This run uses the ASAP7 PDK with modified .lib files. The gates' delay, capacitance and power values were changed, so the results differ from those of the original ASAP7. The other PDK files (.lef, .gds, wire RC) are unchanged.

<file path="config.mk">
export PLATFORM = asap7
export DESIGN_NAME = mem_write_monitor
export DESIGN_NICKNAME = d
export VERILOG_FILES = /design/src/rtl/mips_mon_pkg.sv /design/src/rtl/mem_write_monitor_sat_counter.sv /design/src/rtl/mem_write_monitor.sv
export SDC_FILE = /design/constraint.sdc
export NUM_CORES = 1
export LEC_CHECK = 0
export ABC_CLOCK_PERIOD_IN_PS = 330
export BC_NLDM_LIB_FILES = /design/modified/asap7sc7p5t_AO_RVT_FF_nldm_211120.lib /design/modified/asap7sc7p5t_INVBUF_RVT_FF_nldm_220122.lib /design/modified/asap7sc7p5t_OA_RVT_FF_nldm_211120.lib /design/modified/asap7sc7p5t_SIMPLE_RVT_FF_nldm_211120.lib /design/modified/asap7sc7p5t_SEQ_RVT_FF_nldm_220123.lib
export BUFFER_PORTS_ARGS = -buffer_cell BUFx4_ASAP7_75t_R
export CAP_MARGIN = 20
export CORE_ASPECT_RATIO = 0.6
export CORE_MARGIN = 1.2
export CORE_UTILIZATION = 53
export CORNER = BC
export DETAILED_ROUTE_END_ITERATION = 16
export PLACE_DENSITY_LB_ADDON = 0.1
export SYNTH_ARGS = -nofsm -noshare
export SYNTH_HDL_FRONTEND = slang
export SYNTH_HIERARCHICAL = 1
export SYNTH_MINIMUM_KEEP_SIZE = 0
export SYNTH_SLANG_ARGS = --single-unit
</file>
<file path="constraint.sdc">
# times in ps, capacitances in fF
create_clock -name clk -period 330 [get_ports clk]
set_clock_uncertainty 20 [all_clocks]
set_input_delay 16.5 -clock clk [delete_from_list [all_inputs] [get_ports clk]]
set_output_delay 16.5 -clock clk [all_outputs]
set_load 1 [all_outputs]
</file>
<file path="src/rtl/mips_mon_pkg.sv">
// Shared types and constants for the data-memory write monitor.
package mips_mon_pkg;

   typedef enum logic [1:0] {
      RESET_ST = 2'b00,
      RUN      = 2'b01,
      PASS_ST  = 2'b10,
      FAIL_ST  = 2'b11
   } mon_state_t;

   localparam logic [1:0] FC_NONE    = 2'b00;
   localparam logic [1:0] FC_DATA    = 2'b01;
   localparam logic [1:0] FC_TIMEOUT = 2'b10;
   localparam logic [1:0] FC_ALIGN   = 2'b11;

   localparam logic [31:0] DEF_TARGET_ADR  = 32'd84;
   localparam logic [31:0] DEF_TARGET_DATA = 32'd7;

endpackage

</file>
<file path="src/rtl/mem_write_monitor_sat_counter.sv">
// Saturating up-counter with synchronous clear; holds at all-ones instead of wrapping.
module sat_counter #(
   parameter int CNT_W = 16
) (
   input  logic             clk,
   input  logic             clr,
   input  logic             inc,
   output logic [CNT_W-1:0] count
);

   always_ff @(posedge clk) begin
      if (clr) begin
         count <= '0;
      end else if (inc && (count != {CNT_W{1'b1}})) begin
         count <= count + CNT_W'(1);
      end
   end

endmodule

</file>
<file path="src/rtl/mem_write_monitor.sv">
// Watches the processor's data-memory store port and latches a sticky PASS/FAIL verdict.
// Optional misaligned-store check is enabled by defining MEM_MON_ALIGN_CHECK_EN.
module mem_write_monitor
   import mips_mon_pkg::*;
#(
   parameter logic [31:0] TARGET_ADR     = DEF_TARGET_ADR,
   parameter logic [31:0] TARGET_DATA    = DEF_TARGET_DATA,
   parameter int          TIMEOUT_CYCLES = 1000,
   parameter int          CNT_W          = 16
) (
   input  logic             clk,
   input  logic             reset,
   input  logic             memwrite,
   input  logic [31:0]      dataadr,
   input  logic [31:0]      writedata,
   output logic             done,
   output logic             pass,
   output logic             fail,
   output logic [1:0]       fail_code,
   output logic [CNT_W-1:0] store_count,
   output logic [CNT_W-1:0] cycle_count,
   output logic [31:0]      last_adr,
   output logic [31:0]      last_data
);

   if (TIMEOUT_CYCLES < 1) begin : g_bad_timeout_min
      $error("mem_write_monitor: TIMEOUT_CYCLES must be at least 1");
   end

   // The timeout compare needs TIMEOUT_CYCLES-1 to be reachable by a saturating counter.
   if (longint'(TIMEOUT_CYCLES) > (longint'(1) << CNT_W)) begin : g_bad_timeout_max
      $error("mem_write_monitor: TIMEOUT_CYCLES exceeds 2**CNT_W");
   end

   localparam logic [CNT_W-1:0] TIMEOUT_LAST = CNT_W'(TIMEOUT_CYCLES - 1);

   mon_state_t state;
   logic       in_run;
   logic       target_hit;
   logic       data_ok;
   logic       timeout_hit;

   assign in_run      = (state == RUN);
   assign target_hit  = memwrite && (dataadr == TARGET_ADR);
   assign data_ok     = (writedata == TARGET_DATA);
   assign timeout_hit = (cycle_count == TIMEOUT_LAST);

`ifdef MEM_MON_ALIGN_CHECK_EN
   logic misaligned;
   assign misaligned = memwrite && (dataadr[1:0] != 2'b00);
`endif

   sat_counter #(.CNT_W(CNT_W)) u_cycle_cnt (
      .clk   (clk),
      .clr   (reset),
      .inc   (in_run),
      .count (cycle_count)
   );

   sat_counter #(.CNT_W(CNT_W)) u_store_cnt (
      .clk   (clk),
      .clr   (reset),
      .inc   (in_run && memwrite),
      .count (store_count)
   );

   // Verdict priority in RUN: alignment (if enabled), then target store, then timeout.
   always_ff @(posedge clk) begin
      if (reset) begin
         state     <= RESET_ST;
         done      <= 1'b0;
         pass      <= 1'b0;
         fail      <= 1'b0;
         fail_code <= FC_NONE;
         last_adr  <= '0;
         last_data <= '0;
      end else begin
         case (state)
            RESET_ST: begin
               state <= RUN;
            end
            RUN: begin
               if (memwrite) begin
                  last_adr  <= dataadr;
                  last_data <= writedata;
               end
`ifdef MEM_MON_ALIGN_CHECK_EN
               if (misaligned) begin
                  state     <= FAIL_ST;
                  fail      <= 1'b1;
                  done      <= 1'b1;
                  fail_code <= FC_ALIGN;
               end else
`endif
               if (target_hit && data_ok) begin
                  state <= PASS_ST;
                  pass  <= 1'b1;
                  done  <= 1'b1;
               end else if (target_hit) begin
                  state     <= FAIL_ST;
                  fail      <= 1'b1;
                  done      <= 1'b1;
                  fail_code <= FC_DATA;
               end else if (timeout_hit) begin
                  state     <= FAIL_ST;
                  fail      <= 1'b1;
                  done      <= 1'b1;
                  fail_code <= FC_TIMEOUT;
               end
            end
            PASS_ST: begin
               state <= PASS_ST;
            end
            FAIL_ST: begin
               state <= FAIL_ST;
            end
            default: begin
               state <= RESET_ST;
            end
         endcase
      end
   end

endmodule

</file>
<file path="asap7_excerpts/config.mk">
# From asap7/config.mk (excerpt)
# A value set with ?= is a default, which the design's own settings replace.
export DONT_USE_CELLS          = *x1p*_ASAP7* *xp*_ASAP7*
export DONT_USE_CELLS          += SDF* ICG*
export MIN_ROUTING_LAYER       ?= M2
export MIN_CLK_ROUTING_LAYER   ?= M4
export MAX_ROUTING_LAYER       ?= M7
</file>
<file path="asap7_excerpts/tech.lef">
# From asap7/lef/asap7_tech_1x_201209.lef (excerpt)
LAYER M2
  TYPE ROUTING ;
  DIRECTION HORIZONTAL ;
  WIDTH 0.018 ;
  PITCH 0.045 0.036 ;
END M2
LAYER M3
  TYPE ROUTING ;
  DIRECTION VERTICAL ;
  PITCH 0.036 ;
  WIDTH 0.018 ;
END M3
LAYER M4
  TYPE ROUTING ;
  DIRECTION HORIZONTAL ;
  PITCH 0.048 ;
  WIDTH 0.024 ;
END M4
LAYER M5
  TYPE ROUTING ;
  DIRECTION VERTICAL ;
  PITCH 0.048 ;
  WIDTH 0.024 ;
END M5
LAYER M6
  TYPE ROUTING ;
  DIRECTION HORIZONTAL ;
  PITCH 0.064 ;
  WIDTH 0.032 ;
END M6
LAYER M7
  TYPE ROUTING ;
  DIRECTION VERTICAL ;
  PITCH 0.064 ;
  WIDTH 0.032 ;
  TYPE ROUTING ;
  DIRECTION VERTICAL ;
END M7
# From asap7/lef/asap7sc7p5t_28_R_1x_220121a.lef (excerpt)
SITE asap7sc7p5t
  CLASS CORE ;
  SIZE 0.054 BY 0.270 ;
END asap7sc7p5t
</file>
<file path="asap7_excerpts/setRC.tcl">
# From asap7/setRC.tcl (excerpt)
# kohm/um and fF/um, for estimates until the routed wires are extracted.
set_layer_rc -layer M2 -resistance 4.62311E-02 -capacitance 1.84542E-01
set_layer_rc -layer M3 -resistance 3.63251E-02 -capacitance 1.53955E-01
set_layer_rc -layer M4 -resistance 2.03083E-02 -capacitance 1.89434E-01
set_layer_rc -layer M5 -resistance 1.93005E-02 -capacitance 1.71593E-01
set_layer_rc -layer M6 -resistance 1.18619E-02 -capacitance 1.76146E-01
set_layer_rc -layer M7 -resistance 1.25311E-02 -capacitance 1.47030E-01
set_wire_rc -signal -resistance 3.23151E-02 -capacitance 1.73323E-01
set_wire_rc -clock -resistance 5.13971E-02 -capacitance 1.44549E-01
</file>
<file path="asap7_excerpts/modified/cells.lib">
/* Modified .lib (not the original ASAP7 values) */
/* Excerpt of the modified library that the flow read. It holds, for a selection of cell families,
   the type with the most total area after synthesis of the first run. Some cells of the worst setup
   path after layout of the first run are included. Some of that path's arcs have their delay table,
   with only the index points near the path's slews and loads. Of an arc's conditions, only those
   that set its delay on the path are kept. Further tables are examples, with their first few index
   points only. Units and nominal conditions, the same in each file, are given once. Everything else
   is left out. */
/* /design/modified/asap7sc7p5t_AO_RVT_FF_nldm_211120.lib (modified) */
library (asap7sc7p5t_AO_RVT_FF_nldm_211120) {
  delay_model : table_lookup;
  capacitive_load_unit (1,ff);
  leakage_power_unit : "1pW";
  time_unit : "1ps";
  voltage_unit : "1V";
  input_threshold_pct_fall : 50;
  input_threshold_pct_rise : 50;
  nom_voltage : 0.77;
  output_threshold_pct_fall : 50;
  output_threshold_pct_rise : 50;
  slew_lower_threshold_pct_fall : 10;
  slew_lower_threshold_pct_rise : 10;
  slew_upper_threshold_pct_fall : 90;
  slew_upper_threshold_pct_rise : 90;
  lu_table_template (delay_template_7x7_x1) {
    variable_1 : input_net_transition;
    variable_2 : total_output_net_capacitance;
  }
  power_lut_template (power_template_7x7_x1) {
    variable_1 : input_transition_time;
    variable_2 : total_output_net_capacitance;
  }
  cell (AO21x1_ASAP7_75t_R) {
    area : 0.08748;
    leakage_power () {
      value : 82.8353;
    }
    pin (Y) {
      direction : output;
      function : "(A1 * A2) + (B)";
      timing () {
        related_pin : "A1";
        timing_sense : positive_unate;
        timing_type : combinational;
        cell_rise (delay_template_7x7_x1) {
          index_1 ("5, 10");
          index_2 ("0.72, 1.44");
          values ( \
            "10.2136, 12.0977", \
            "10.9408, 12.8281" \
          );
        }
      }
      internal_power () {
        related_pin : "B";
        when : "(!A1 * !A2)";
        rise_power (power_template_7x7_x1) {
          index_1 ("5, 10");
          index_2 ("0.72, 1.44, 2.88");
          values ( \
            "0.161932, 0.16955, 0.176156", \
            "0.154157, 0.160425, 0.167263" \
          );
        }
      }
    }
    pin (A1) {
      direction : input;
      capacitance : 0.675809;
    }
    pin (A2) {
      direction : input;
      capacitance : 0.691249;
    }
    pin (B) {
      direction : input;
      capacitance : 0.691565;
    }
  }
}
/* /design/modified/asap7sc7p5t_INVBUF_RVT_FF_nldm_220122.lib (modified) */
library (asap7sc7p5t_INVBUF_RVT_FF_nldm_211120) {
  lu_table_template (delay_template_7x7_x1) {
    variable_1 : input_net_transition;
    variable_2 : total_output_net_capacitance;
  }
  cell (BUFx2_ASAP7_75t_R) {
    area : 0.0729;
    leakage_power () {
      value : 114.812;
    }
    pin (Y) {
      direction : output;
      function : "A";
    }
    pin (A) {
      direction : input;
      capacitance : 0.507797;
    }
  }
  cell (BUFx6f_ASAP7_75t_R) {
    area : 0.1458;
    pin (Y) {
      direction : output;
      function : "A";
      timing () {
        related_pin : "A";
        timing_sense : positive_unate;
        timing_type : combinational;
        cell_rise (delay_template_7x7_x1) {
          index_1 ("5, 10, 20, 40");
          index_2 ("23.04, 46.08, 92.16");
          values ( \
            "16.1204, 24.0703, 39.8519", \
            "17.2902, 25.2133, 41.0602", \
            "19.2663, 27.2056, 42.9747", \
            "21.9966, 29.9739, 45.7642" \
          );
        }
      }
    }
    pin (A) {
      direction : input;
      capacitance : 1.17318;
    }
  }
  cell (INVx1_ASAP7_75t_R) {
    area : 0.04374;
    leakage_power () {
      value : 39.4656;
    }
    pin (Y) {
      direction : output;
      function : "!A";
      timing () {
        related_pin : "A";
        timing_sense : negative_unate;
        timing_type : combinational;
        cell_rise (delay_template_7x7_x1) {
          index_1 ("10, 20, 40");
          index_2 ("0.72, 1.44, 2.88, 5.76");
          values ( \
            "6.34855, 8.42151, 12.0847, 19.3803", \
            "8.33889, 11.0924, 15.4313, 22.7308", \
            "11.1193, 14.7708, 20.5831, 29.3843" \
          );
        }
      }
    }
    pin (A) {
      direction : input;
      capacitance : 0.738413;
    }
  }
}
/* /design/modified/asap7sc7p5t_OA_RVT_FF_nldm_211120.lib (modified) */
library (asap7sc7p5t_OA_RVT_FF_nldm_211120) {
  lu_table_template (delay_template_7x7_x1) {
    variable_1 : input_net_transition;
    variable_2 : total_output_net_capacitance;
  }
  power_lut_template (power_template_7x7_x1) {
    variable_1 : input_transition_time;
    variable_2 : total_output_net_capacitance;
  }
  cell (OA211x2_ASAP7_75t_R) {
    area : 0.11664;
    leakage_power () {
      value : 115.364;
    }
    pin (Y) {
      direction : output;
      function : "(A1 * B * C) + (A2 * B * C)";
      timing () {
        related_pin : "A1";
        timing_sense : positive_unate;
        timing_type : combinational;
        cell_rise (delay_template_7x7_x1) {
          index_1 ("5, 10, 20");
          index_2 ("1.44, 2.88, 5.76");
          values ( \
            "13.9385, 16.0153, 19.4455", \
            "14.9607, 16.9686, 20.4152", \
            "16.9287, 18.9854, 22.4191" \
          );
        }
      }
      internal_power () {
        related_pin : "C";
        when : "(!A1 * A2 * B)";
        rise_power (power_template_7x7_x1) {
          index_1 ("5, 10, 20");
          index_2 ("1.44, 2.88");
          values ( \
            "0.411181, 0.42193", \
            "0.407368, 0.417753", \
            "0.402635, 0.411409" \
          );
        }
      }
    }
    pin (A1) {
      direction : input;
      capacitance : 0.589871;
    }
    pin (A2) {
      direction : input;
      capacitance : 0.621757;
    }
    pin (B) {
      direction : input;
      capacitance : 0.476349;
    }
    pin (C) {
      direction : input;
      capacitance : 0.487514;
    }
  }
}
/* /design/modified/asap7sc7p5t_SIMPLE_RVT_FF_nldm_211120.lib (modified) */
library (asap7sc7p5t_SIMPLE_RVT_FF_nldm_250407) {
  lu_table_template (delay_template_7x7) {
    variable_1 : input_net_transition;
    variable_2 : total_output_net_capacitance;
  }
  cell (AND4x2_ASAP7_75t_R) {
    area : 0.11664;
    cell_leakage_power : 105.635;
    leakage_power () {
      value : 105.635;
    }
    pin (Y) {
      direction : output;
      function : "(A * B * C * D)";
    }
    pin (A) {
      direction : input;
      capacitance : 0.814492;
    }
    pin (B) {
      direction : input;
      capacitance : 0.760916;
    }
    pin (C) {
      direction : input;
      capacitance : 0.758095;
    }
    pin (D) {
      direction : input;
      capacitance : 0.780082;
    }
  }
  cell (AND5x1_ASAP7_75t_R) {
    area : 0.11664;
    pin (Y) {
      direction : output;
      function : "(A * B * C * D * E)";
      timing () {
        related_pin : "D";
        timing_sense : positive_unate;
        timing_type : combinational;
        cell_rise (delay_template_7x7) {
          index_1 ("20, 40");
          index_2 ("5.76, 11.52, 23.04");
          values ( \
            "38.2557, 51.7816, 77.6942", \
            "40.0571, 53.6289, 79.5457" \
          );
        }
      }
    }
    pin (A) {
      direction : input;
      capacitance : 0.701568;
    }
    pin (B) {
      direction : input;
      capacitance : 0.646088;
    }
    pin (C) {
      direction : input;
      capacitance : 0.644336;
    }
    pin (D) {
      direction : input;
      capacitance : 0.643937;
    }
    pin (E) {
      direction : input;
      capacitance : 0.694902;
    }
  }
  cell (NAND2x1_ASAP7_75t_R) {
    area : 0.08748;
    cell_leakage_power : 110.995;
    leakage_power () {
      value : 110.995;
    }
    pin (Y) {
      direction : output;
      function : "(!A) + (!B)";
      timing () {
        related_pin : "B";
        timing_sense : negative_unate;
        timing_type : combinational;
        cell_fall (delay_template_7x7) {
          index_1 ("20, 40, 80");
          index_2 ("2.88, 5.76");
          values ( \
            "10.3679, 14.9815", \
            "13.0429, 19.0265", \
            "16.1749, 24.1788" \
          );
        }
      }
    }
    pin (A) {
      direction : input;
      capacitance : 1.15451;
    }
    pin (B) {
      direction : input;
      capacitance : 1.15619;
    }
  }
  cell (NOR2x1_ASAP7_75t_R) {
    area : 0.08748;
    cell_leakage_power : 82.5712;
    leakage_power () {
      value : 82.5712;
    }
    pin (Y) {
      direction : output;
      function : "(!A * !B)";
      timing () {
        related_pin : "B";
        timing_sense : negative_unate;
        timing_type : combinational;
        cell_rise (delay_template_7x7) {
          index_1 ("5, 10");
          index_2 ("0.72, 1.44");
          values ( \
            "3.40463, 4.52317", \
            "4.18993, 5.37516" \
          );
        }
      }
    }
    pin (A) {
      direction : input;
      capacitance : 1.1657;
    }
    pin (B) {
      direction : input;
      capacitance : 1.18148;
    }
  }
  cell (OR4x1_ASAP7_75t_R) {
    area : 0.10206;
    cell_leakage_power : 103.118;
    leakage_power () {
      value : 103.118;
    }
    pin (Y) {
      direction : output;
      function : "(A) + (B) + (C) + (D)";
      timing () {
        related_pin : "A";
        timing_sense : positive_unate;
        timing_type : combinational;
        cell_rise (delay_template_7x7) {
          index_1 ("5, 10");
          index_2 ("0.72, 1.44, 2.88");
          values ( \
            "8.55874, 10.3259, 13.64", \
            "9.78163, 11.5509, 14.8747" \
          );
        }
      }
    }
    pin (A) {
      direction : input;
      capacitance : 0.788316;
    }
    pin (B) {
      direction : input;
      capacitance : 0.736374;
    }
    pin (C) {
      direction : input;
      capacitance : 0.734801;
    }
    pin (D) {
      direction : input;
      capacitance : 0.756532;
    }
  }
  cell (XNOR2x1_ASAP7_75t_R) {
    area : 0.17496;
    cell_leakage_power : 169.586;
    leakage_power () {
      value : 169.586;
    }
    pin (Y) {
      direction : output;
      function : "(A * B) + (!A * !B)";
    }
    pin (A) {
      direction : input;
      capacitance : 1.95022;
    }
    pin (B) {
      direction : input;
      capacitance : 1.97112;
    }
  }
  cell (XNOR2x2_ASAP7_75t_R) {
    area : 0.16038;
    pin (Y) {
      direction : output;
      function : "(A * B) + (!A * !B)";
      timing () {
        related_pin : "B";
        timing_sense : negative_unate;
        timing_type : combinational;
        when : "!A";
        cell_fall (delay_template_7x7) {
          index_1 ("5, 10, 20");
          index_2 ("1.44, 2.88, 5.76");
          values ( \
            "20.1392, 22.2669, 25.7527", \
            "21.1233, 23.2468, 26.7321", \
            "22.6897, 24.8143, 28.3075" \
          );
        }
      }
    }
    pin (A) {
      direction : input;
      capacitance : 1.2554;
    }
    pin (B) {
      direction : input;
      capacitance : 1.17663;
    }
  }
}
/* /design/modified/asap7sc7p5t_SEQ_RVT_FF_nldm_220123.lib (modified) */
library (asap7sc7p5t_SEQ_RVT_FF_nldm_220123) {
  lu_table_template (delay_template_7x7) {
    variable_1 : input_net_transition;
    variable_2 : total_output_net_capacitance;
  }
  power_lut_template (passive_power_template_7x1) {
    variable_1 : input_transition_time;
  }
  cell (DFFHQNx1_ASAP7_75t_R) {
    area : 0.2916;
    leakage_power () {
      value : 140.149;
    }
    pin (QN) {
      direction : output;
      function : "IQN";
      timing () {
        related_pin : "CLK";
        timing_sense : non_unate;
        timing_type : rising_edge;
        cell_fall (delay_template_7x7) {
          index_1 ("10, 20, 40");
          index_2 ("1.44, 2.88");
          values ( \
            "36.1976, 41.8021", \
            "38.8321, 44.4308", \
            "42.6357, 48.2331" \
          );
        }
      }
    }
    pin (CLK) {
      direction : input;
      capacitance : 0.657733;
      internal_power () {
        when : "(!D * !QN)";
        fall_power (passive_power_template_7x1) {
          index_1 ("5, 10, 20");
          values ( \
            "1.36498, 1.35397, 1.34416" \
          );
        }
      }
    }
    pin (D) {
      direction : input;
      capacitance : 0.782901;
    }
    ff (IQN,IQNN) {
      clocked_on : "CLK";
      next_state : "!D";
    }
  }
}
</file>
# results with the modified .lib
# == Word level (Yosys, flattened, before mapping) ==
# Cells that the tools add are included.
# word_totals
reg_bits,103
latch_bits,0
ramBits,0
romBits,0
in_bits,67
output_inout_bits,101
word_cells,42
memories,0
# classes
add_sub_neg,2
mul,0
div,0
n_lt_le_gt_ge,0
eq_ne,9
shifts,0
n_mux,9
n_bitwise,1
n_reduce_logical,12
# op_table
operator,n
"16-bit by 1-bit adder with 16-bit output, second input constant",2
"32-bit by 3-bit equality test with 1-bit output, second input constant",1
"32-bit by 7-bit equality test with 1-bit output, second input constant",1
"16-bit inequality test, second input constant",2
"16-bit by 10-bit equality test with 1-bit output, second input constant",1
2-bit 2-to-1 mux,5
2-bit case mux with 4 select lines,1
2-bit AND reduction,3
1-bit logical AND,5
"2-bit equality test, second input constant",2
"4-bit by 1-bit inequality test with 1-bit output, second input constant",1
1-bit 2-to-1 mux,3
3-bit AND reduction,1
3-bit nonzero test,1
"2-bit by 1-bit equality test with 1-bit output, second input constant",1
2-bit logical NOT,1
2-bit nonzero test,1
1-bit NOT,1

# == Logic depth before layout (Yosys ltp) ==
# Gate-level depths: netlist of the first run.
# depth
ltp_word,5
mapped_depth,11

# == Cells and area by module ==
# The synthesis of the first run kept the hierarchy.
# modules_own_cells
module,instances,cells_per_inst,area_per_inst_um2,seq_area_each_um2
mem_write_monitor,1,360,44.863,20.704
sat_counter,2,95,12.626,4.666

# == Worst setup path after synthesis of the first run ==
# OpenSTA, ideal clock, no wires.
# synth_timing
kind,register -> register
from,register state[0]
to,register u_cycle_cnt.count[14]
setup_time_ps,14.6
t_arrival_ps,213.1
t_required_ps,295.4
slack_ps,82.4
stages_incl_launch_ff,11
synth_period_minus_slack_ps,247.6
path_cell_list,DFFHQNx1 > INVx1 > NAND2x1 > INVx1 > BUFx2 > BUFx2 > BUFx2 > AND5x1 > AND5x1 > XNOR2x2 > NOR2x1
# synth_via
elab_chain_len,2
# synth_rtl
element,line,rtl
start: declaration,mem_write_monitor.sv:37,mon_state_t state;
start signal: assignment,mem_write_monitor.sv:70,state <= RESET_ST;
start signal: assignment,mem_write_monitor.sv:80,state <= RUN;
start signal: assignment,mem_write_monitor.sv:96,state <= PASS_ST;
2-bit by 1-bit equality test with 1-bit output,mem_write_monitor.sv:43,assign in_run = (state == RUN);
net in_run,mem_write_monitor.sv:38,logic in_run;
1-bit logical AND,mem_write_monitor_sat_counter.sv:14,end else if (inc && (count != {CNT_W{1'b1}})) begin
end signal: assignment,mem_write_monitor_sat_counter.sv:15,count <= count + CNT_W'(1);
end: declaration,mem_write_monitor_sat_counter.sv:8,output logic [CNT_W-1:0] count
# The timed path passes the listed nets, and every way through them passes these cells.
# A chain may end at the register's enable or synchronous reset.

# == Worst setup path after layout of the first run ==
# layout_timing
from,register state[0]
to,register u_cycle_cnt.count[14]
# layout_via
elab_chain_len,2
# layout_rtl
element,line
2-bit by 1-bit equality test with 1-bit output,mem_write_monitor.sv:43
1-bit logical AND,mem_write_monitor_sat_counter.sv:14
# No other way between the ends.

# == Cells and area after synthesis of the first run, for the excerpt's cell types ==
# synth_cell_usage
cell,n,area_um2
DFFHQNx1,103,30.035
OA211x2,65,7.582
AO21x1,67,5.861
INVx1,108,4.724
NOR2x1,48,4.199
XNOR2x1,18,3.149
BUFx2,35,2.552
OR4x1,16,1.633
XNOR2x2,8,1.283
AND4x2,10,1.166
AND5x1,6,0.700
BUFx6f,3,0.437
NAND2x1,5,0.437
other types (15),58,6.357
all cells,550,70.115

# == Slew, load and delay along the final worst setup path of the first run ==
# Loads are pin plus wire capacitance. Wire resistance can move a delay away from a plain table lookup.
# layout_path_start
kind,register -> register
launch_clk_at_ps,36.0
# layout_path_arcs
cell,arc,edge_in_out,wire_delay_in_ps,in_slew_ps,output_load_fF,arc_delay_ps
DFFHQNx1,CLK->QN,rise->fall,0.0,17.7,2.03,40.5
INVx1,A->Y,fall->rise,0.0,20.2,2.84,15.3
NAND2x1,B->Y,rise->fall,0.2,20.5,5.06,13.7
INVx2,A->Y,fall->rise,0.7,22.5,2.49,10.4
BUFx6f,A->Y,rise->rise,0.2,12.7,64.28,14.5
AND5x1,C->Y,rise->rise,64.7,204.6,3.52,45.4
AND5x1,D->Y,rise->rise,0.3,26.2,1.23,28.1
XNOR2x2,B->Y,rise->fall,0.1,13.0,1.34,21.4
NOR2x1,B->Y,fall->rise,0.1,6.9,0.89,3.9
# layout_capture
t_arrival_ps,295.5
t_required_ps,339.8
slack_ps,44.4

# results with the modified .lib
==> summary.md, run 1 <==
| Metric | Value |
|---|---|
| Setup_tns | `0 ps` |
| # diodes | `0` |
| Setup CP Type | `register to register` |
| CP dominant cell by count | `AND5x1` |
| Worst path max stage delay | `about 45 ps` |
| Row count | `32` |
| Peak Freq | `3500 MHz` |
| Final Hold Vio Count | `0` |
| Post-CTS setup buffer count | `0` |
| Crit path cell chain | `INVx1 -> NAND2x1 -> INVx2 -> BUFx6f -> AND5x1 -> AND5x1 -> XNOR2x2 -> NOR2x1` |
| Yosys cell types | `28` |
| Synth Register Bits | `about 100` |
| Average size of a mapped cell | `0.127 um^2` |
| CP max stage cell | `AND5x1` |
| Crit start category | `register` |
| Drt first pass iters | `4` |
| ANT nets after route | `0` |
| Worst vdd ir | `~5500 uV` |
| Total CTS buffers | `9` |
| Cell Area, Synth | `around 70 um^2` |
| Die W | `around 17 um` |
| Largest net degree at the start of global routing | `between 70 and 80` |
| First-pass GRT wire length | `2890 um` |
| RSZ-0062 raised after global routing | `false` |
| Clock tree buffer depth | `2` |
| Slew headroom | `0.360` |
| Final WL | `2000 um` |
| DRC | `0` |
| Status | `complete, no violations` |
| Req. time, crit path | `between 300 and 400 ps` |
| Overflow after GRT | `0` |
| Final Non-Filler Cells | `between 900 and 1000` |
| Max_cap viols | `0` |
| Placed cells | `746` |
| GRT Total Usage | `0.114` |
| PwrDens | `14900 nW/um^2` |
| Synth Instances | `550` |
| Clk sinks | `between 100 and 150` |
| Worst-path clk slew | `approximately 21 ps` |
| IO Pins | `~170` |
| Hpwl dp | `1220 um` |
| Nets | `~990` |
| Total chip power | `between 1.5 and 2 mW` |
| R2R setup slack | `between 40 and 50 ps` |
| CP Capture Type | `register` |
| Setup violations, final | `0` |
| Crit-path max FO | `between 70 and 80` |
| Synthesized Nets | `a little over 600` |
| Clock H-tree levels | `3` |
| Final WS setup | `44.4 ps` |
| Vias in the first global route | `between 5000 and 6000` |
| Port Buffer Count | `167` |
| Share of layout cells above drive strength 1 | `0.557` |
| Leak pwr | `just under 80 nW` |
| Die height | `~11 um` |
| Worst skew pair latency | `38 ps` |
| Layout area overhead | `49.7%` |
| Crit path arrival time | `295 ps` |
| Hold WS | `0.303 ps` |
| Final min period | `between 200 and 300 ps` |
| 1st-iter DRT viols | `approximately 170` |
| Slew @ Worst Pin | `between 200 and 250 ps` |
| GP Congestion | `roughly 0.54` |
| Root Buffer | `BUFx4` |
| Fin crit share | `0.866` |
| Post_cts resized | `0` |
| Yosys warnings | `34` |
| CTS tree | `built` |
| DR vias/cell | `around 7` |
| Vias post-DR | `about 6800` |
| Seq/Total Area, Yosys | `0.428` |
| Initial core utilization | `0.548` |
| Core area | `around 130 um^2` |
| DR WL/cell | `between 2 and 2.5 um` |
| Die ar. | `195 um^2` |
| HP Class | `primary input to register` |
| Max-slew violations | `0` |
| Post-place setup slack | `95.5 ps` |
path summary, 6_finish.rpt:
| check | startpoint | to | cells after the start |
|---|---|---|---|
| hold / removal | writedata[7] | last_data[7]$_SDFFE_PP0P_ | 5 |
| setup reg to reg | state[0]$_SDFFE_PP0P_ | u_cycle_cnt/count[14]$_SDFFE_PP0P_ | 8 |
| setup / recovery | state[0]$_SDFFE_PP0P_ | u_cycle_cnt/count[14]$_SDFFE_PP0P_ | 8 |
| hold reg to reg | pass$_SDFFE_PP0P_ | pass$_SDFFE_PP0P_ | 1 |
per-layer routing:
layer  track usage  up-vias  routed length [um]
M5          0.0261        0                  93
M7               0        -                   0
M4          0.0505      119                 262
M2           0.256     3475                 704
M1               -     2572                   -
M3           0.221      586                 938
M6               0        0                   0
cells in the mapped netlist (all sizes together):
library cell  instances  area [um^2]
AND2                  2        0.175
OR4                  19         1.98
AO32                  2        0.233
AND3                 16         1.46
NAND2                 5        0.437
AOI21                 7        0.816
OR3                   6        0.642
OR2                   1       0.0875
INV                 110         4.84
AO21                 67         5.86
OR5                   6        0.700
AOI211                3        0.525
AND5                  6        0.700
AND4                 16         1.78
BUF                  38         2.99
OA211                65         7.58
NOR2                 48         4.20
DFFHQN              103         30.0
XNOR2                26         4.43
NOR3                  4        0.642
power breakdown:
group	internal, mW	switching (mW)
combinational	0.223	0.0936
clock	0.130	0.193
sequential	0.920	0.00769
total	1.27	0.295
per-stage QoR:
stage | util | instance area (um^2)
2_1_floorplan | - | 70.1
5_1_grt | 0.821 | 105
3_3_place_gp | 0.676 | 86.4
3_5_place_dp | 0.676 | 86.4
6_report | 0.821 | 105
4_1_cts | 0.777 | 99.3
cell usage in the layout, fill, tap and decap left out, types with 4 or more instances in the layout:
| master | instances |
|---|---|
| INVx1 | 107 |
| XNOR2x2 | 8 |
| XNOR2x1 | 18 |
| NAND2x1 | 5 |
| BUFx2 | 231 |
| AND4x1 | 6 |
| NOR2x1 | 48 |
| AND3x2 | 4 |
| BUFx4 | 176 |
| NOR3x1 | 4 |
| AOI21x1 | 7 |
| OR4x1 | 16 |
| INVx2 | 5 |
| AND3x1 | 12 |
| AND5x1 | 6 |
| AO21x1 | 67 |
| AND4x2 | 10 |
| DFFHQNx1 | 103 |
| OA211x2 | 65 |
| OR5x1 | 6 |
final cells by class:
| cell class | instances | area, um^2 |
|---|---|---|
| flip-flops and latches | 103 | 30.0 |
| repair buffers | 401 | 34.2 |
| fillers | 553 | 22.9 |
| well taps | 64 | 1.87 |
| clock buffers | 10 | 1.04 |
| multi-input cells | 299 | 32.3 |
| inverters | 110 | 4.86 |
| clock inverters | 6 | 0.714 |
cells by family (layout without fill, tap and decap cells):
| family | Yosys count | count (layout) | synth area share |
|---|---|---|---|
| buf+inv | 148 | 527 | 0.112 |
| compound gates | 144 | 144 | 0.214 |
| simple gates | 129 | 129 | 0.183 |
| flops | 103 | 103 | 0.428 |
| xor+xnor | 26 | 26 | 0.0632 |
state kept, by name, summed over array words and instances, names as in the netlist:
name,flops
done,1
last_data,32
u_store_cnt/count,16
fail,1
last_adr,32
fail_code,2
pass,1
u_cycle_cnt/count,16
state,2
worst max-delay path: cells and delay by family (launching register included):
family        cells  cell delay (ps)
buf+inv           3               40
simple gates      4               91
flops             1               40
xor+xnor          1               21
what timing repair did:
item / in CTS / in global routing
setup endpoints to repair: 0 / 0
hold buffers: 153 / 78
hold endpoints to repair: 101 / 80
Power figures use the tool's default switching activity.
==> inputs of run 2 (changes only) <==
--- a/config.mk
+++ b/config.mk
@@ -10,7 +10,7 @@
 export BUFFER_PORTS_ARGS = -buffer_cell BUFx4_ASAP7_75t_R
 export CAP_MARGIN = 20
 export CORE_ASPECT_RATIO = 0.6
-export CORE_MARGIN = 1.2
+export CORE_MARGIN = 0.5
 export CORE_UTILIZATION = 53
 export CORNER = BC
 export DETAILED_ROUTE_END_ITERATION = 16
# results with the modified .lib
==> summary.md, run 2 (synthesized netlist as in run 1, its figures left out) <==
| Metric | Value |
|---|---|
| Vias in the first global route | `5971 (+1.2%)` |
| Total CTS buffers | `9 (unchanged)` |
| CTS Hold Bufs | `153 (unchanged)` |
| Commonest non-fill, non-tap cell in the layout | `BUFx2` |
| Final WL | `1990 um (-0.60%)` |
| Cell internal pwr | `1.27 mW (-0.56%)` |
| Most frequent cells in the layout | `BUFx2, BUFx4, INVx1, DFFHQNx1, AO21x1` |
| CP max stage cell | `AND5x1` |
| Core area | `128 um^2 (unchanged)` |
| Final min period | `274 ps (-12.0 ps)` |
| Comb power frac | `0.206 (+0.004)` |
| HP Class | `primary input to register` |
| Sw power | `0.298 mW (+1.2%)` |
| Crit path cell chain | `INVx1 -> NAND2x1 -> INVx2 -> BUFx6f -> AND5x1 -> AND5x1 -> XNOR2x2 -> NOR2x1` |
| GP Congestion | `0.560 (+4.5%)` |
| Worst-path clk slew | `20 ps (-2 ps)` |
| Max-slew violations | `0 (unchanged)` |
| Row count | `32 (unchanged)` |
| Leak pwr | `79.2 nW (+1.1%)` |
| Worst vdd ir | `4990 uV (-8.5%)` |
| CTS tree | `built` |
| DR WL/cell | `1.97 um (-2.0%)` |
| PwrDens | `14800 nW/um^2 (-1.0%)` |
| RSZ-0062 raised after global routing | `false` |
| Status | `complete, no violations` |
| First-pass GRT wire length | `2740 um (-5.4%)` |
| CP dominant cell by count | `AND5x1` |
| IO Pins | `168 (unchanged)` |
| Layout area overhead | `50.9%` |
| CP Capture Type | `register` |
| Nets | `1006 (+1.5%)` |
| Switching Share | `0.190 (+0.00266)` |
| Largest net degree at the start of global routing | `75 (unchanged)` |
| Final Non-Filler Cells | `1007 (+1.4%)` |
| Worst skew pair latency | `38 ps (about the same)` |
| Die ar. | `157 um^2 (-19%)` |
| Post-CTS setup buffer count | `0 (unchanged)` |
| ANT nets after route | `0 (unchanged)` |
| Crit-path max FO | `74 (unchanged)` |
| Sequential Power Share | `0.593 (about the same)` |
| Clk sinks | `103 (unchanged)` |
| Slew headroom | `0.515 (+0.155)` |
| DRC | `0 (unchanged)` |
| Final Hold Vio Count | `0 (unchanged)` |
| Crit path arrival time | `283 ps (-13 ps)` |
| Initial core utilization | `0.548 (unchanged)` |
| Drt first pass iters | `4 (unchanged)` |
| # diodes | `0 (unchanged)` |
| Setup_tns | `0 ps (unchanged)` |
| CP bufs+invs | `3 (unchanged)` |
| Leading registers by flop count | `last_adr (32), last_data (32)` |
| Vias post-DR | `6835 (+1.2%)` |
| Share of layout cells above drive strength 1 | `0.563 (+0.00658)` |
| Clock share of power | `0.200 (-0.006)` |
| Clock tree buffer depth | `2 (unchanged)` |
| Max_cap viols | `0 (unchanged)` |
| Die W | `15.8 um (-8.1%)` |
| 1st-iter DRT viols | `310 (+80%)` |
| CP top delay family | `simple AND/OR/NAND/NOR gates` |
| GRT Total Usage | `0.133 (+0.0199)` |
| DR vias/cell | `6.79 (-0.18%)` |
| Worst path max stage delay | `43 ps (-2 ps)` |
| Clock H-tree levels | `3 (unchanged)` |
| Fin crit share | `0.829 (-0.0364)` |
| Port Buffer Count | `167 (unchanged)` |
| Overflow after GRT | `0 (unchanged)` |
| Hold WS | `0.812 ps (+0.509 ps)` |
| Die height | `9.91 um (-12%)` |
| Hpwl dp | `1130 um (-7.7%)` |
| Placed cells | `746 (unchanged)` |
| Crit start category | `register` |
| Setup violations, final | `0 (unchanged)` |
| Req. time, crit path | `339 ps (about the same)` |
| Root Buffer | `BUFx4` |
| Setup CP Type | `register to register` |
| Post_cts resized | `0 (unchanged)` |
| Peak Freq | `3650 MHz (+4.4%)` |
| Slew @ Worst Pin | `155 ps (-49.5 ps)` |
==> run 2: worst paths after layout <==
path | cells past startpoint | to | slack, ps | start
hold / removal | 5 | last_adr[27]$_SDFFE_PP0P_ | 0.8 | dataadr[27]
setup reg to reg | 8 | u_cycle_cnt/count[14]$_SDFFE_PP0P_ | 56 | state[0]$_SDFFE_PP0P_
hold reg to reg | 1 | pass$_SDFFE_PP0P_ | 15 | pass$_SDFFE_PP0P_
setup / recovery | 8 | u_cycle_cnt/count[14]$_SDFFE_PP0P_ | 56 | state[0]$_SDFFE_PP0P_
==> run 2: stage by stage <==
step / utilization / area, um^2 / total power [mW] / worst slack (ps)
floorplan: - / 70.1 / 1.09 / 82.4
global placement: 0.676 / 86.4 / 1.18 / 99.1
detailed placement: 0.676 / 86.4 / 1.18 / 94.3
CTS: 0.775 / 99.0 / 1.52 / 96.1
global route: 0.828 / 106 / 1.58 / 71.6
finish: 0.828 / 106 / 1.56 / 56.4
==> run 2: power by group through the flow <==
stage	Clock (mW)	Combinational (mW)	Sequential [mW]
2_1_floorplan	0	0.126	0.961
3_3_place_gp	0	0.222	0.961
3_5_place_dp	0	0.223	0.961
4_1_cts	0.313	0.281	0.929
5_1_grt	0.323	0.330	0.929
6_report	0.313	0.323	0.928
==> run 2: worst reg2reg max path, delay by kind of cell (launching register included) <==
family / cells / stage delay [ps]
xor gates and xnor gates: 1 / 22
and+or+nand+nor: 4 / 139
buffers and inverters: 3 / 44
DFF: 1 / 41
==> run 2: area by class of cell <==
| class | count | area, um^2 |
|---|---|---|
| timing repair buffer | 416 | 35.4 |
| multi-input combinational | 299 | 32.3 |
| sequential | 103 | 30.0 |
| fill | 516 | 22.0 |
| inverter | 110 | 4.86 |
| tap | 64 | 1.87 |
| clock buffer | 9 | 0.919 |
| clock inverter | 6 | 0.539 |
==> run 2: routing by layer <==
| metal | up-vias | wire [um] | GRT usage |
|---|---|---|---|
| M1 | 2603 | - | - |
| M6 | 0 | 0 | 0 |
| M5 | 0 | 66 | 0.0322 |
| M7 | - | 0 | 0 |
| M2 | 3533 | 654 | 0.325 |
| M4 | 110 | 267 | 0.0503 |
| M3 | 589 | 998 | 0.248 |
==> inputs of run 3 (changes only) <==
--- a/config.mk
+++ b/config.mk
@@ -5,7 +5,7 @@
 export SDC_FILE = /design/constraint.sdc
 export NUM_CORES = 1
 export LEC_CHECK = 0
-export ABC_CLOCK_PERIOD_IN_PS = 330
+export ABC_CLOCK_PERIOD_IN_PS = 280
 export BC_NLDM_LIB_FILES = /design/modified/asap7sc7p5t_AO_RVT_FF_nldm_211120.lib /design/modified/asap7sc7p5t_INVBUF_RVT_FF_nldm_220122.lib /design/modified/asap7sc7p5t_OA_RVT_FF_nldm_211120.lib /design/modified/asap7sc7p5t_SIMPLE_RVT_FF_nldm_211120.lib /design/modified/asap7sc7p5t_SEQ_RVT_FF_nldm_220123.lib
 export BUFFER_PORTS_ARGS = -buffer_cell BUFx4_ASAP7_75t_R
 export CAP_MARGIN = 20
==> constraint.sdc (replaced) <==
# times in ps, capacitances in fF
create_clock -name clk -period 280 [get_ports clk]
set_clock_uncertainty 20 [all_clocks]
set_input_delay 14 -clock clk [delete_from_list [all_inputs] [get_ports clk]]
set_output_delay 14 -clock clk [all_outputs]
set_load 1 [all_outputs]
# results with the modified .lib
==> summary.md, run 3 (synthesized netlist as in run 1, its figures left out) <==
| Metric | Value |
|---|---|
| Sequential Power Share | `0.583 (-0.010)` |
| Clock share of power | `0.210 (+0.010)` |
| Clk sinks | `103 (unchanged)` |
| Placed cells | `748 (+0.27%)` |
| Sw power | `0.351 mW (+18%)` |
| Final min period | `254 ps (-19.6 ps)` |
| Cell internal pwr | `1.53 mW (+21%)` |
| First-pass GRT wire length | `2730 um (-0.29%)` |
| Worst path max stage delay | `42 ps (about the same)` |
| Setup violations, final | `0 (unchanged)` |
| Max-slew violations | `0 (unchanged)` |
| Crit start category | `register` |
| Nets | `1023 (+1.7%)` |
| Slew headroom | `0.449 (-0.0656)` |
| Crit-path max FO | `72 (-2.7%)` |
| Worst-path clk slew | `20 ps (about the same)` |
| RSZ-0062 raised after global routing | `false` |
| Crit path arrival time | `264 ps (-19 ps)` |
| Largest net degree at the start of global routing | `73 (-2.7%)` |
| Setup_tns | `0 ps (unchanged)` |
| Setup CP Type | `register to register` |
| CP Capture Type | `register` |
| Status | `complete, no violations` |
| Req. time, crit path | `290 ps (-50 ps)` |
| GRT Total Usage | `0.134 (+0.000213)` |
| Max_cap viols | `0 (unchanged)` |
| Layout area overhead | `53.1%` |
| HP Class | `primary input to register` |
| CP bufs+invs | `3 (unchanged)` |
| DRC | `0 (unchanged)` |
| Share of layout cells above drive strength 1 | `0.571 (+0.00818)` |
| CTS tree | `built` |
| Core area | `128 um^2 (unchanged)` |
| Leak pwr | `80.3 nW (+1.3%)` |
| CP max stage cell | `AND4x2` |
| CP top delay family | `simple AND/OR/NAND/NOR gates` |
| ANT nets after route | `0 (unchanged)` |
| Drt first pass iters | `4 (unchanged)` |
| Clock H-tree levels | `3 (unchanged)` |
| Port Buffer Count | `167 (unchanged)` |
| Root Buffer | `BUFx4` |
| Worst vdd ir | `5980 uV (+20%)` |
| Worst skew pair latency | `39 ps (about the same)` |
| Fin crit share | `0.907 (+0.0781)` |
| Die W | `15.8 um (unchanged)` |
| Die height | `9.91 um (unchanged)` |
| Vias in the first global route | `5875 (-1.6%)` |
| Post-CTS setup buffer count | `0 (unchanged)` |
| Leading registers by flop count | `last_adr (32), last_data (32)` |
| Commonest non-fill, non-tap cell in the layout | `BUFx2` |
| # diodes | `0 (unchanged)` |
| Slew @ Worst Pin | `176 ps (+21.0 ps)` |
| DR vias/cell | `6.77 (-0.20%)` |
| Final Hold Vio Count | `0 (unchanged)` |
| Switching Share | `0.187 (-0.00364)` |
| Clock tree buffer depth | `2 (unchanged)` |
| 1st-iter DRT viols | `144 (-54%)` |
| IO Pins | `168 (unchanged)` |
| Final Non-Filler Cells | `1025 (+1.8%)` |
| Most frequent cells in the layout | `BUFx2, BUFx4, INVx1, DFFHQNx1, AO21x1` |
| PwrDens | `17500 nW/um^2 (+18%)` |
| Vias post-DR | `6943 (+1.6%)` |
| Comb power frac | `0.207 (about the same)` |
| Total CTS buffers | `9 (unchanged)` |
| Overflow after GRT | `0 (unchanged)` |
| Row count | `32 (unchanged)` |
| DR WL/cell | `2.01 um (+1.7%)` |
| Peak Freq | `3940 MHz (+7.7%)` |
| CTS Hold Bufs | `156 (+2.0%)` |
| Final WL | `2060 um (+3.5%)` |
| GP Congestion | `0.558 (-0.32%)` |
| Hpwl dp | `1120 um (-0.77%)` |
| Post_cts resized | `0 (unchanged)` |
| Initial core utilization | `0.548 (unchanged)` |
| Die ar. | `157 um^2 (unchanged)` |
| Crit path cell chain | `INVx1 -> NAND2x1 -> INVx2 -> BUFx3 -> AND4x2 -> XNOR2x2 -> NOR2x1` |
run 3: path summary, 6_finish.rpt:
kind	startpoint	endpoint	slack [ps]	cells past startpoint
setup / recovery	state[0]$_SDFFE_PP0P_	u_cycle_cnt/count[3]$_SDFFE_PP0P_	26	7
hold / removal	reset	fail_code[0]$_SDFFE_PP0P_	5	7
setup reg to reg	state[0]$_SDFFE_PP0P_	u_cycle_cnt/count[3]$_SDFFE_PP0P_	26	7
hold reg to reg	pass$_SDFFE_PP0P_	pass$_SDFFE_PP0P_	15	1
run 3: power by group through the flow:
stage	clock network (mW)	registers, mW	logic, mW
finish	0.395	1.09	0.388
detailed placement	0	1.13	0.263
global route	0.408	1.10	0.397
CTS	0.395	1.09	0.333
global placement	0	1.13	0.262
floorplan	0	1.13	0.149
run 3: stage by stage:
step	util	hold WS [ps]	total power [mW]	cell area, um^2	setup WS, ps
after detailed placement	0.677	12.9	1.40	86.5	50.5
after global placement	0.677	12.8	1.40	86.5	53.7
after CTS	0.780	-28.5	1.82	99.7	53.3
after global routing	0.840	4.82	1.90	107	25.9
final	0.840	4.63	1.88	107	26.0
after floorplan	-	-0.119	1.28	70.1	32.4
run 3: final cells by class:
type,instances,area (um^2)
sequential,103,30.0
multi-input combinational,299,32.3
fill,487,20.5
clock inverter,5,0.671
tap,64,1.87
timing repair buffer,433,36.5
inverter,110,4.86
clock buffer,11,1.15
run 3: layer usage:
layer  up-vias  GRT usage  share of wire  wire (um)
M3         607      0.255           0.50       1040
M1        2640          -              -          -
M4         106     0.0506           0.13        260
M5           0     0.0281          0.034         69
M7           -          0              0          0
M2        3590      0.321           0.33        688
M6           0          0              0          0
run 3: worst min-delay path: stages:
cell      delay, ps
BUFx2             7
BUFx2             8
BUFx2             8
BUFx4            13
BUFx2            10
AO21x1            9
AOI211x1          5
